`config.mk`:
```
export PLATFORM = asap7
export DESIGN_NAME = pe_wq
export DESIGN_NICKNAME = d
export VERILOG_FILES = /design/src/rtl/pe_wq.sv
export SDC_FILE = /design/constraint.sdc
export NUM_CORES = 1
export LEC_CHECK = 0
export BUFFER_PORTS_ARGS = -buffer_cell BUFx2_ASAP7_75t_R
export CORE_MARGIN = 1
export CORE_UTILIZATION = 50
export CORNER = BC
export DETAILED_ROUTE_END_ITERATION = 8
export GPL_ROUTABILITY_DRIVEN = 0
export PLACE_DENSITY = 0.77
export SLEW_MARGIN = 40
export SYNTH_ARGS = -nofsm -noshare
export SYNTH_HDL_FRONTEND = slang
export SYNTH_SLANG_ARGS = --single-unit
```
`constraint.sdc`:
```
# times in ps, capacitances in fF
create_clock -name clk -period 1344 [get_ports clk]
set_input_delay 67.2 -clock clk [delete_from_list [all_inputs] [get_ports clk]]
set_output_delay 67.2 -clock clk [all_outputs]
set_load 0.5 [all_outputs]
```
`src/rtl/pe_wq.sv`:
```
// Systolic-array PE: registered MAC (psum_out = in * w_active + psum_in) with a
// W_DEPTH-entry weight queue fed by the w_in/w_out load chain.
module pe_wq #(
    parameter int DATA_WIDTH = 16,
    parameter int PSUM_WIDTH = 2 * DATA_WIDTH,
    parameter int W_DEPTH    = 4,
    parameter int SIGNED     = 0
) (
    input  logic                          clk,
    input  logic                          rst,
    input  logic                          en_in,
    input  logic [DATA_WIDTH-1:0]         in,
    input  logic [PSUM_WIDTH-1:0]         psum_in,
    input  logic                          sat_en,
    input  logic                          w_load_in,
    input  logic                          w_wen_in,
    input  logic [DATA_WIDTH-1:0]         w_in,
    input  logic                          w_adv,
    input  logic                          w_flush,
    output logic                          en_out,
    output logic [DATA_WIDTH-1:0]         pass_out,
    output logic [PSUM_WIDTH-1:0]         psum_out,
    output logic                          w_wen_out,
    output logic [DATA_WIDTH-1:0]         w_out,
    output logic                          w_active_valid,
    output logic [$clog2(W_DEPTH+1)-1:0]  w_count,
    output logic                          w_full,
    output logic                          w_ovf
);

    localparam int CW   = $clog2(W_DEPTH + 1);
    localparam int PTRW = (W_DEPTH > 1) ? $clog2(W_DEPTH) : 1;
    localparam int PRW  = 2 * DATA_WIDTH;

    logic                  en_q, en_d;
    logic [DATA_WIDTH-1:0] pass_q, pass_d;
    logic [PSUM_WIDTH-1:0] psum_q, psum_d;
    logic                  wen_q, wen_d;
    logic [DATA_WIDTH-1:0] wout_q, wout_d;
    logic [DATA_WIDTH-1:0] act_q, act_d;
    logic                  act_valid_q, act_valid_d;
    logic [CW-1:0]         cnt_q, cnt_d;
    logic [PTRW-1:0]       rd_q, rd_d, wr_q, wr_d;
    logic                  ovf_q, ovf_d;
    logic                  prev_load_q, prev_load_d;
    logic [DATA_WIDTH-1:0] mem_q [W_DEPTH];

    logic                  full, push_req, do_push, do_pop, load_done;
    logic [PRW-1:0]        prod_u;
    logic signed [PRW-1:0] prod_s;
    logic [PSUM_WIDTH:0]   prod_ext, psum_ext, sum;
    logic [PSUM_WIDTH-1:0] mac_res;

    function automatic logic [PTRW-1:0] ptr_inc(input logic [PTRW-1:0] p);
        return (p == PTRW'(W_DEPTH - 1)) ? '0 : p + 1'b1;
    endfunction

    assign full      = (cnt_q == CW'(W_DEPTH));
    assign push_req  = w_load_in & w_wen_in;
    assign load_done = prev_load_q & ~w_load_in;
    assign do_push   = push_req & ~full & ~w_flush;
    assign do_pop    = ~w_flush & (cnt_q != '0) &
                       (w_adv | (load_done & ~act_valid_q));

    // Widen first so the product is formed at 2*DATA_WIDTH in the right signedness.
    assign prod_u = PRW'(in) * PRW'(act_q);
    assign prod_s = PRW'($signed(in)) * PRW'($signed(act_q));

    always_comb begin
        prod_ext = '0;
        psum_ext = '0;
        mac_res  = '0;
        if (SIGNED != 0) begin
            prod_ext = (PSUM_WIDTH+1)'(prod_s);
            psum_ext = (PSUM_WIDTH+1)'($signed(psum_in));
        end else begin
            prod_ext = (PSUM_WIDTH+1)'(prod_u);
            psum_ext = (PSUM_WIDTH+1)'(psum_in);
        end
        sum     = prod_ext + psum_ext;
        mac_res = sum[PSUM_WIDTH-1:0];
        if (sat_en) begin
            if (SIGNED != 0) begin
                // The extra top bit is the true sign; disagreement with the MSB means overflow.
                if (sum[PSUM_WIDTH] != sum[PSUM_WIDTH-1])
                    mac_res = sum[PSUM_WIDTH] ? {1'b1, {(PSUM_WIDTH-1){1'b0}}}
                                              : {1'b0, {(PSUM_WIDTH-1){1'b1}}};
            end else if (sum[PSUM_WIDTH]) begin
                mac_res = '1;
            end
        end
    end

    always_comb begin
        en_d        = en_in;
        pass_d      = pass_q;
        psum_d      = psum_q;
        wen_d       = w_wen_in;
        wout_d      = push_req ? w_in : '0;
        act_d       = act_q;
        act_valid_d = act_valid_q;
        cnt_d       = cnt_q;
        rd_d        = rd_q;
        wr_d        = wr_q;
        ovf_d       = ovf_q;
        prev_load_d = w_load_in;

        if (en_in) begin
            pass_d = in;
            psum_d = mac_res;
        end

        if (w_flush) begin
            act_d       = '0;
            act_valid_d = 1'b0;
            cnt_d       = '0;
            rd_d        = '0;
            wr_d        = '0;
            ovf_d       = 1'b0;
        end else begin
            if (do_pop) begin
                act_d       = mem_q[rd_q];
                act_valid_d = 1'b1;
                rd_d        = ptr_inc(rd_q);
            end else if (w_adv) begin
                act_d       = '0;
                act_valid_d = 1'b0;
            end
            if (do_push)
                wr_d = ptr_inc(wr_q);
            if (push_req & full)
                ovf_d = 1'b1;
            case ({do_push, do_pop})
                2'b10:   cnt_d = cnt_q + 1'b1;
                2'b01:   cnt_d = cnt_q - 1'b1;
                default: cnt_d = cnt_q;
            endcase
        end
    end

    always_ff @(posedge clk) begin
        if (rst) begin
            en_q        <= 1'b0;
            pass_q      <= '0;
            psum_q      <= '0;
            wen_q       <= 1'b0;
            wout_q      <= '0;
            act_q       <= '0;
            act_valid_q <= 1'b0;
            cnt_q       <= '0;
            rd_q        <= '0;
            wr_q        <= '0;
            ovf_q       <= 1'b0;
            prev_load_q <= 1'b0;
        end else begin
            en_q        <= en_d;
            pass_q      <= pass_d;
            psum_q      <= psum_d;
            wen_q       <= wen_d;
            wout_q      <= wout_d;
            act_q       <= act_d;
            act_valid_q <= act_valid_d;
            cnt_q       <= cnt_d;
            rd_q        <= rd_d;
            wr_q        <= wr_d;
            ovf_q       <= ovf_d;
            prev_load_q <= prev_load_d;
        end
    end

    // Queue storage needs no reset: occupancy is tracked solely by cnt_q.
    always_ff @(posedge clk) begin
        if (!rst && do_push)
            mem_q[wr_q] <= w_in;
    end

    assign en_out         = en_q;
    assign pass_out       = pass_q;
    assign psum_out       = psum_q;
    assign w_wen_out      = wen_q;
    assign w_out          = wout_q;
    assign w_active_valid = act_valid_q;
    assign w_count        = cnt_q;
    assign w_full         = full;
    assign w_ovf          = ovf_q;

endmodule

```
==> results of run 1 <==
-- flip-flops by register name, indices dropped and copies added, names as in the netlist, 2 cells and up, named ones only --
| register | cells |
|---|---|
| pass_out | 16 |
| w_count | 3 |
| wr_q | 2 |
| act_q | 16 |
| rd_q | 2 |
| psum_out | 32 |
| mem_q | 64 |
| w_out | 16 |
-- final cells by class --
type	instances	area (µm²)	area share (%)
repair buffers	152	11.7	4.81
well taps	156	4.55	1.88
clock buffers	21	4.59	1.89
inverters	482	21.5	8.88
clock inverters	11	2.04	0.842
multi-input cells	1229	152	62.7
flip-flops and latches	158	46.1	19.0
-- per-stage QoR --
step	cell area, µm²	util, %	cells	setup slack [ps]	hold slack [ps]
6_report	243	54.3	2209	515	16.3
5_1_grt	243	54.3	2209	483	13.9
4_1_cts	242	54.2	2207	472	11.0
3_5_place_dp	236	52.7	2175	467	41.5
3_3_place_gp	235	52.5	2169	484	41.4
2_1_floorplan	227	-	1962	647	39.6
-- power groups by stage --
stage	registers [mW]	clock network (mW)	logic (mW)
3_3_place_gp	0.211	0	0.0922
5_1_grt	0.206	0.194	0.0979
3_5_place_dp	0.211	0	0.0933
2_1_floorplan	0.210	0	0.0761
4_1_cts	0.206	0.189	0.0935
6_report	0.205	0.187	0.0934
-- worst min-delay path by stage --
stage	to	slack (ps)	cells after the start
final	mem_q[1][7]$_DFFE_PP_	16	2
after global routing	w_out[12]$_SDFF_PP0_	14	2
after CTS	w_out[7]$_SDFF_PP0_	11	2
after detailed placement	psum_out[27]$_SDFFE_PP0P_	42	1
after global placement	psum_out[27]$_SDFFE_PP0P_	41	1
after floorplan	psum_out[21]$_SDFFE_PP0P_	40	1
-- synthesized netlist by cell type (3+ instances only) --
cell,instances
OAI21x1,3
OA21x2,58
MAJx2,29
INVx2,27
NAND2x1,100
AO31x2,4
AOI21x1,3
AND4x1,7
DFFHQNx1,158
AO22x1,3
AND3x1,23
BUFx6f,6
XOR2x2,54
AOI221x1,8
NOR2x1,86
AO21x1,86
INVx1,454
FAx1,220
AO221x1,27
OR4x1,6
XNOR2x2,68
BUFx2,83
AO211x2,6
OA211x2,75
OR2x2,45
OR3x1,37
BUFx3,4
AND2x2,262
-- metal layers --
| layer | wire [µm] | vias up |
|---|---|---|
| M1 | - | 5623 |
| M2 | 1470 | 8511 |
| M3 | 2440 | 952 |
| M4 | 534 | 120 |
| M5 | 114 | 2 |
| M6 | 0 | 2 |
| M7 | 8 | - |
-- cell families (layout without fill, tap and decap cells) --
kind of cell | count (synthesis) | count (layout)
buffers and inverters | 575 | 666
adder cells (fa/ha/maj) | 249 | 249
XOR/XNOR | 124 | 124
AND/OR/NAND/NOR | 572 | 572
AO/OA/AOI/OAI | 284 | 284
flip-flops | 158 | 158
-- placed cells by master (no fill, tap or decap), types with 4 or more instances in the layout --
master,count
INVx1,454
AND2x2,262
FAx1,220
DFFHQNx1,157
BUFx2,144
NAND2x1,100
NOR2x1,86
AO21x1,86
OA211x2,75
XNOR2x2,68
OA21x2,58
XOR2x2,54
OR2x2,45
OR3x1,37
MAJx2,29
INVx2,27
AO221x1,27
AND3x1,23
BUFx10,17
AOI221x1,8
AO211x2,6
OR4x1,6
AO31x2,4
AND4x2,4
BUFx3,4
-- worst register-to-register path, stage by stage, from the launching register on --
cell and delay, ps:
DFFHQNx1 49, INVx1 45, AND2x2 31, FAx1 104, XNOR2x2 37, XNOR2x2 28
FAx1 68, FAx1 82, FAx1 54, NOR2x1 32, OR2x2 26, OA211x2 30
AO31x2 18, AO31x2 17, AO21x2 22, OA31x2 23, OA31x2 23, OA21x2 23
OA21x2 42, AO221x1 63, INVx2 6
==> out/metrics.yaml, run 1 <==
status: "completed"
ys_async_sr_fraction_pct: 0
power_leakage_nw: 179
fmaxAchievable_mhz: 1210
pin_count: 144
min_period_ps: 829
intPower_uw: 348
reg2reg_depth: 20
pwr-share-comb_pct: 19.2
tns_ps: 0
setup_viol: 0
grt_usage_pct: 10.5
critPathKind: "register to register"
syn_to_final_growth_pct: 6.90
startpoint: "act_q[2]$_SDFFE_PP0P_"
routed_wl_mm: 4.56
finalHoldViolCount: 0
endpoint: "psum_out[19]$_SDFFE_PP0P_"
dr.pass1.iters: 4
p_per_area_mw_per_mm2: 2000
p_total_uw: 486
cp.arrival_ps: 887
post-route-period-util_pct: 61.7
grt.m2_usage_pct: 22.6
drc: 0
clock_skew_ps: 6.57
core.rowCount: 78
cts_hold_buf: 0
tritoncts: "built"
start_util_pct: 50.8
switching_power_uw: 138
syn_area_um2: 227
synth_ff_type: "DFFHQNx1"
crit_buf_inv: 2
cp_data_required_time_ps: 1402
syn_nets: 2254
avgSynthCellArea_um2: 0.116
maxCapViolations: 0
path_depth: 20
die_w_um: 23.3
final_layout_size_suffix_gt1_share_pct: 40.3
nNetsFinal: 2332
critical_path.max_stage_delay_ps: 104
ys_top_cells_by_area: "DFFHQNx1 (20%), FAx1 (20%), AND2x2 (10%)"
grt-ovfl-total: 0
swShare_pct: 28.4
synth-seq-cells: 158
cpMostUsedCell: "FAx1"
synth_xor_area_share_pct: 8.78
crit_slowest_cell: "FAx1"
dp_hpwl_mm: 3.69
maxSlewViolCount: 0
cts_buffer_depth: 2
nFillCells: 2209
diodes: 0
vias: 15200
synthCells: 1962
slew_headroom_pct: 50.2
path_cells: "INVx1 -> AND2x2 -> FAx1 -> XNOR2x2 -> XNOR2x2 -> FAx1 -> FAx1 -> FAx1 -> NOR2x1 -> OR2x2 -> OA211x2 -> AO31x2 -> AO31x2 -> AO21x2 -> OA31x2 -> OA31x2 -> OA21x2 -> OA21x2 -> AO221x1 -> INVx2"
synthDistinctLibCells: 42
vdd_drop_max_uv: 1130
cp-end-kind: "register"
rrSetupSlack_ps: 515
synth-compound-area-share_pct: 14.5
synth_adder_area_share_pct: 21.5
hp-start: "w_in[7]"
clkPwrFrac_pct: 38.5
hold_path_class: "input port to register"
reg2reg_to: "psum_out[19]$_SDFFE_PP0P_"
rsz0062_at_grt: "no"
cts.sinks: 158
grt_pass1_vias: 14900
synth_comb_area_leader: "simple AND/OR/NAND/NOR gates"
yosysWarnings: 1
crit_path_start_kind: "register"
htree_levels: 4
grt_pass1_wl_mm: 7.33
critPathTopFamily: "adder cells"
busiest_layer: "M3"
wl_per_cell_um: 2.06
port_buffers: 143
yosysTopAreaCellShare_pct: 20.3
dr.first_iter.drc_count: 445
grtUsagem4_pct: 2.95
cp_max_fo: 32
r2r_start: "act_q[2]$_SDFFE_PP0P_"
synth_top_area_cell: "DFFHQNx1"
root_buffer: "BUFx4"
cts.clk_slew.worst_paths_ps: 15
cts_buffers: 17
tightest_slew_ps: 159
post-cts-setup-buffers: 0
cts-resized-gates: 0
synth-seq-area-share_pct: 20.3
dieArea_um2: 543
die_h_um: 23.3
synth-simple-area-share_pct: 22.3
drtAntennaViolNets: 0
grtUsagem3_pct: 23.5
viasPerCell: 6.89
clkLatencyLatePin_ps: 67
core_area_um2: 447
grt_max_degree: 44
seqPwrFrac_pct: 42.3
Power figures use the tool's default switching activity.
==> run 2, diff against run 1 <==
Settings changed: ABC_AREA set to 1.
Clock period 1344 ps to 805 ps, I/O delays scaled along.
==> out/metrics.yaml, run 2 <==
status: "completed"
start_util_pct: 50.6  # -0.15 points
grt-ovfl-total: 0  # unchanged
tritoncts: "built"
max_flop_register: "mem_q"
swShare_pct: 31.4  # +3.0 points
drtAntennaViolNets: 0  # unchanged
largest_reg_flops: 64  # unchanged
cp_data_required_time_ps: 856  # -546 ps
dieArea_um2: 541  # -0.27%
cts_buffer_depth: 2  # unchanged
cpMostUsedCell: "AOI21x1"
yosysWarnings: 1  # unchanged
synth-seq-cells: 158  # unchanged
yosysTopAreaCellShare_pct: 20.4  # +0.060 points
intPower_uw: 579  # +66%
switching_power_uw: 265  # +92%
routed_wl_mm: 4.55  # -0.15%
yosysMostFrequentCell: "INVx1"
vdd_drop_max_uv: 2270  # +100%
post-cts-setup-buffers: 0  # unchanged
synthCells: 1984  # +1.1%
die_w_um: 23.3  # -0.13%
syn_area_um2: 226  # -0.30%
grt_max_degree: 51  # +16%
ys_top_cells_by_count: "INVx1 (450), NOR2x1 (289), FAx1 (220), DFFHQNx1 (158), AO21x1 (154)"
fin_ws_ps: 67.8  # -447 ps
ys_top_cells_by_area: "DFFHQNx1 (20%), FAx1 (20%), NOR2x1 (11%)"
grt_pass1_wl_mm: 7.41  # +1.0%
critPathKind: "register to register"
cts.clk_slew.worst_paths_ps: 14  # -2 ps
setup_viol: 0  # unchanged
synth-seq-area-share_pct: 20.4  # +0.060 points
fmaxAchievable_mhz: 1360  # +12%
cp-end-kind: "register"
fin_cells: 2276  # +3.0%
seqPwrFrac_pct: 39.9  # -2.4 points
cp.arrival_ps: 788  # -99 ps
final_common_cell: "INVx1"
avgSynthCellArea_um2: 0.114  # -1.4%
maxCapViolations: 0  # unchanged
pin_count: 144  # unchanged
die_h_um: 23.3  # -0.13%
min_period_ps: 737  # -91.9 ps
syn_nets: 2276  # +0.98%
final_layout_size_suffix_gt1_share_pct: 26.6  # -14 points
critical_path.max_stage_delay_ps: 98  # -6 ps
viasPerCell: 6.73  # -2.3%
grt_usage_pct: 10.6  # +0.052 points
vias: 15300  # +0.68%
cts.sinks: 158  # unchanged
synth_ff_type: "DFFHQNx1"
startpoint: "act_q[3]$_SDFFE_PP0P_"
hold_path_class: "input port to register"
ys_async_sr_fraction_pct: 0  # unchanged
rsz0062_at_grt: "no"
post-route-period-util_pct: 91.6  # +30 points
dr.pass1.iters: 6  # +2
post-place-ws_ps: 52.2  # -415 ps
syn_to_final_growth_pct: 8.50
crit_slowest_cell: "FAx1"
port_buffers: 143  # unchanged
tns_ps: 0  # unchanged
core.rowCount: 78  # unchanged
rrSetupSlack_ps: 68  # -447 ps
dr.first_iter.drc_count: 402  # -9.7%
power_leakage_nw: 166  # -7.6%
dp_hpwl_mm: 3.61  # -2.2%
synthDistinctLibCells: 39  # -7.1%
finish.utilization_pct: 54.9  # +0.65 points
dp_cells: 2196  # +0.97%
reg2reg_to: "psum_out[3]$_SDFFE_PP0P_"
diodes: 0  # unchanged
core_area_um2: 447  # unchanged
clkPwrFrac_pct: 37.1  # -1.4 points
drc: 0  # unchanged
cts_buffers: 17  # unchanged
cp_max_fo: 31  # -3.1%
root_buffer: "BUFx4"
grt_pass1_vias: 15000  # +0.56%
endpoint: "psum_out[3]$_SDFFE_PP0P_"
synth_top_area_cell: "DFFHQNx1"
maxSlewViolCount: 0  # unchanged
nNetsFinal: 2399  # +2.9%
nFillCells: 2255  # +2.1%
path_cells: "BUFx3 -> NOR2x1 -> FAx1 -> XOR2x2 -> NAND2x1 -> FAx1 -> INVx1 -> AOI21x1 -> FAx1 -> NOR2x1 -> NOR2x1 -> AOI21x1 -> AOI21x1 -> OAI21x1 -> AOI21x1 -> NOR3x1 -> OAI21x1 -> AOI21x1 -> NOR2x2 -> AOI21x1"
reg2reg_depth: 20  # unchanged
p_per_area_mw_per_mm2: 3440  # +72%
finalHoldViolCount: 0  # unchanged
layout_common_cells: "INVx1 (449), NOR2x1 (289), FAx1 (220)"
pwr-share-comb_pct: 23.0  # +3.8 points
slew_headroom_pct: 42.2  # -8.0 points
wl_per_cell_um: 2.00  # -3.1%
clock_skew_ps: 6.86  # +0.288 ps
crit_path_start_kind: "register"
clkLatencyLatePin_ps: 68  # about the same
r2r_start: "act_q[3]$_SDFFE_PP0P_"
htree_levels: 4  # unchanged
tightest_slew_ps: 185  # +25.5 ps
run 2: changes by cell type after synthesis, sizes merged, moves of 26 or more:
| cell | before | now |
|---|---|---|
| AOI21 | 3 | 79 |
| MAJ | 29 | 1 |
| XOR2 | 54 | 90 |
| OR3 | 37 | 2 |
| OR2 | 46 | 3 |
| OA211 | 75 | 6 |
| INV | 482 | 456 |
| NAND2 | 100 | 146 |
| XNOR2 | 70 | 24 |
| AND2 | 262 | 83 |
| NOR2 | 87 | 292 |
| OA21 | 58 | 107 |
| AO21 | 87 | 154 |
run 2: metrics by stage:
| step | power, mW | cell area, µm² | hold WS (ps) |
|---|---|---|---|
| after floorplan | 0.504 | 226 | 41.9 |
| after global placement | 0.534 | 234 | 44.1 |
| after detailed placement | 0.536 | 234 | 44.1 |
| after CTS | 0.848 | 245 | 0.00292 |
| after global routing | 0.867 | 245 | 0.105 |
| final | 0.844 | 245 | 3.27 |
run 2: power by group through the flow:
stage / clock [mW] / combinational, mW / sequential, mW
6_report: 0.313 / 0.194 / 0.337
5_1_grt: 0.326 / 0.203 / 0.338
4_1_cts: 0.316 / 0.194 / 0.337
3_5_place_dp: 0 / 0.189 / 0.347
3_3_place_gp: 0 / 0.187 / 0.347
2_1_floorplan: 0 / 0.160 / 0.344
run 2: repair_timing:
item,CTS,global route
resized for setup,0,0
hold buffers,43,3
hold endpoints to repair,98,3
run 2: logic make-up (layout without fill, tap and decap cells):
family	Yosys count	count (layout)	share of synthesized area, %
XOR/XNOR	114	114	8.10
buffers and inverters	551	687	12.4
flip-flops	158	158	20.4
AO/OA/AOI/OAI	387	387	17.5
AND/OR/NAND/NOR	553	553	21.7
adder cells (fa/ha/maj)	221	221	19.9
run 2: critical path: cells and delay by family, from the launching register on:
kind | cells | cell delay (ps)
XOR/XNOR | 1 | 46
AO/OA/AOI/OAI | 8 | 137
flip-flops | 1 | 36
AND/OR/NAND/NOR | 6 | 138
adder cells (fa/ha/maj) | 3 | 272
buffers and inverters | 2 | 77
run 2: routing by layer:
metal | routed length, µm | track usage (%) | share of wire, % | up-vias
M7 | 0 | 0 | 0 | -
M3 | 2320 | 22.0 | 51 | 970
M2 | 1530 | 24.2 | 34 | 8565
M6 | 0 | 0 | 0 | 0
M4 | 592 | 3.31 | 13 | 107
M5 | 111 | 2.06 | 2.4 | 0
M1 | - | - | - | 5671
run 2: final cells by class:
type,instances,area (µm²),area share [%]
multi-input combinational,1275,152,62.0
timing repair buffer,199,14.8,6.02
clock buffer,19,4.04,1.65
inverter,456,20.2,8.22
clock inverter,13,3.70,1.51
tap,156,4.55,1.85
sequential,158,46.1,18.8
run 2: worst min path at each step:
| stage | cells after the start | start | slack [ps] | end |
|---|---|---|---|---|
| 4_1_cts | 3 | w_in[12] | 0.003 | w_out[12]$_SDFF_PP0_ |
| 3_3_place_gp | 2 | mem_q[3][12]$_DFFE_PP_ | 44 | mem_q[3][12]$_DFFE_PP_ |
| 3_5_place_dp | 2 | mem_q[3][2]$_DFFE_PP_ | 44 | mem_q[3][2]$_DFFE_PP_ |
| 5_1_grt | 3 | w_in[12] | 0.1 | w_out[12]$_SDFF_PP0_ |
| 6_report | 5 | sat_en | 3 | psum_out[31]$_SDFFE_PP0P_ |
| 2_1_floorplan | 2 | w_load_in | 42 | prev_load_q$_SDFF_PP0_ |
==> run 3, diff against run 2 <==
Settings changed: BUFFER_PORTS_ARGS -buffer_cell BUFx2_ASAP7_75t_R to unset, DONT_BUFFER_PORTS set to 1, PLACE_DENSITY 0.77 to 0.75.
==> out/metrics.yaml, run 3 (same netlist as run 2, synthesis figures left out) <==
grt_pass1_wl_mm: 7.34  # -0.94%
max_flop_register: "mem_q"
cp.arrival_ps: 799  # +11 ps
hold_depth: 5  # unchanged
syn_to_final_growth_pct: 6.48
finalHoldViolCount: 0  # unchanged
root_buffer: "BUFx4"
viasPerCell: 6.85  # +1.9%
nNetsFinal: 2338  # -2.5%
pin_count: 144  # unchanged
tightest_slew_ps: 182  # -3.14 ps
grt.m2_usage_pct: 24.1  # -0.031 points
crit_slowest_cell: "FAx1"
largest_reg_flops: 64  # unchanged
clkLatencyLatePin_ps: 71  # +3 ps
slew_headroom_pct: 43.2  # +0.98 points
busiest_layer: "M2"
stdcell_area_um2: 241  # -1.9%
nFillCells: 2229  # -1.2%
layout_common_cells: "INVx1 (450), NOR2x1 (289), FAx1 (220)"
dp_hpwl_mm: 3.62  # +0.51%
r2r_start: "act_q[3]$_SDFFE_PP0P_"
post-route-period-util_pct: 93.0  # +1.5 points
tns_ps: 0  # unchanged
die_w_um: 23.3  # unchanged
grt-ovfl-total: 0  # unchanged
grtUsagem4_pct: 3.66  # +0.35 points
rsz0062_at_grt: "no"
dr.first_iter.drc_count: 279  # -31%
cpMostUsedCell: "AOI21x1"
critical_path.max_stage_delay_ps: 103  # +5 ps
die_h_um: 23.3  # unchanged
post-cts-setup-buffers: 0  # unchanged
final_common_cell: "INVx1"
vdd_drop_max_uv: 2350  # +3.4%
grtUsagem3_pct: 21.5  # -0.50 points
cts.clk_slew.worst_paths_ps: 14  # about the same
rrSetupSlack_ps: 56  # -12 ps
grt_max_degree: 51  # unchanged
min_period_ps: 749  # +11.8 ps
start_util_pct: 50.6  # unchanged
reg2reg_depth: 20  # unchanged
reg2reg_to: "psum_out[5]$_SDFFE_PP0P_"
multiInputGateArea_um2: 152  # unchanged
hold_path_class: "input port to register"
dr.pass1.iters: 4  # -2
cts-resized-gates: 0  # unchanged
clock_skew_ps: 12.2  # +5.33 ps
cp_data_required_time_ps: 855  # about the same
path_cells: "BUFx3 -> NOR2x1 -> FAx1 -> XOR2x2 -> NAND2x1 -> FAx1 -> INVx1 -> AOI21x1 -> FAx1 -> NOR2x1 -> NOR2x1 -> AOI21x1 -> AOI21x1 -> OAI21x1 -> AOI21x1 -> NOR3x1 -> OAI21x1 -> AOI21x1 -> NOR2x2 -> AOI21x1"
maxSlewViolCount: 0  # unchanged
power_leakage_nw: 163  # -1.6%
cts.sinks: 158  # unchanged
dieArea_um2: 541  # unchanged
cp-end-kind: "register"
p_per_area_mw_per_mm2: 3460  # +0.52%
maxCapViolations: 0  # unchanged
critPathKind: "register to register"
grt_usage_pct: 10.5  # -0.037 points
tritoncts: "built"
htree_levels: 4  # unchanged
drtAntennaViolNets: 0  # unchanged
register_area_um2: 46.1  # unchanged
diodes: 0  # unchanged
dpl_cell_area_um2: 224  # -4.3%
core_area_um2: 447  # unchanged
fmaxAchievable_mhz: 1340  # -1.6%
setup_viol: 0  # unchanged
final_layout_size_suffix_gt1_share_pct: 24.4  # -2.2 points
p_total_uw: 833  # -1.3%
port_buffers: 0  # -100%
routed_wl_mm: 4.57  # +0.46%
dp_cells: 2057  # -6.3%
status: "completed"
cts_buffer_depth: 2  # unchanged
hp-start: "sat_en"
drc: 0  # unchanged
whs_endpoint: "psum_out[31]$_SDFFE_PP0P_"
crit_path_start_kind: "register"
wl_per_cell_um: 2.07  # +3.2%
core.rowCount: 78  # unchanged
cp_max_fo: 31  # unchanged
fin_cells: 2215  # -2.7%
grt_pass1_vias: 14600  # -3.0%
vias: 15200  # -0.88%
finish.utilization_pct: 53.9  # -1.0 points
cts_buffers: 17  # unchanged
==> run 3: timing repair <==
item,4_1_cts,5_1_grt
endpoints found under the hold margin,134,55
hold buffers,107,17
endpoints found under the setup margin,0,0
==> run 3: worst max-delay path by stage <==
| stage | start | endpoint | slack [ps] | depth (start not counted) |
|---|---|---|---|---|
| floorplan | in[3] | psum_out[0]$_SDFFE_PP0P_ | 195 | 25 |
| finish | act_q[3]$_SDFFE_PP0P_ | psum_out[5]$_SDFFE_PP0P_ | 56 | 20 |
| detailed placement | in[2] | psum_out[5]$_SDFFE_PP0P_ | 67 | 21 |
| CTS | act_q[3]$_SDFFE_PP0P_ | psum_out[5]$_SDFFE_PP0P_ | 65 | 20 |
| global route | act_q[3]$_SDFFE_PP0P_ | psum_out[5]$_SDFFE_PP0P_ | 30 | 20 |
| global placement | in[2] | psum_out[0]$_SDFFE_PP0P_ | 88 | 21 |
==> run 3: area by class of cell <==
type                    count  area share [%]
inverters                 456            8.37
clock buffers              19            1.68
flip-flops and latches    158            19.1
well taps                 156            1.89
clock inverters            13            1.47
repair buffers            138            4.31
multi-input cells        1275            63.2
==> run 3: worst max-delay path: cells and delay by family, from the launching register on <==
kind / cells / cell delay [ps]
adders and majority gates: 3 / 273
buffers and inverters: 2 / 80
DFF: 1 / 37
and+or+nand+nor: 6 / 137
xor gates and xnor gates: 1 / 47
AOI/OAI and AO/OA: 8 / 137
==> run 3: per-stage QoR <==
step	hold WS (ps)	setup WS, ps
detailed placement	37.9	67.5
finish	4.87	56.0
floorplan	41.9	195
global placement	37.8	88.1
CTS	0.181	65.1
global route	0.476	29.7
==> run 3: power by group <==
group | internal [mW] | switching (mW) | total, mW
clock | 0.162 | 0.152 | 0.314
sequential | 0.324 | 0.0131 | 0.337
combinational | 0.0880 | 0.0937 | 0.182
==> run 3: routing by layer <==
layer	routed length [µm]	up-vias	share of wire, %
M5	133	0	2.9
M2	1550	8422	34
M3	2270	1061	50
M6	0	0	0
M1	-	5554	-
M7	0	-	0
M4	617	142	13
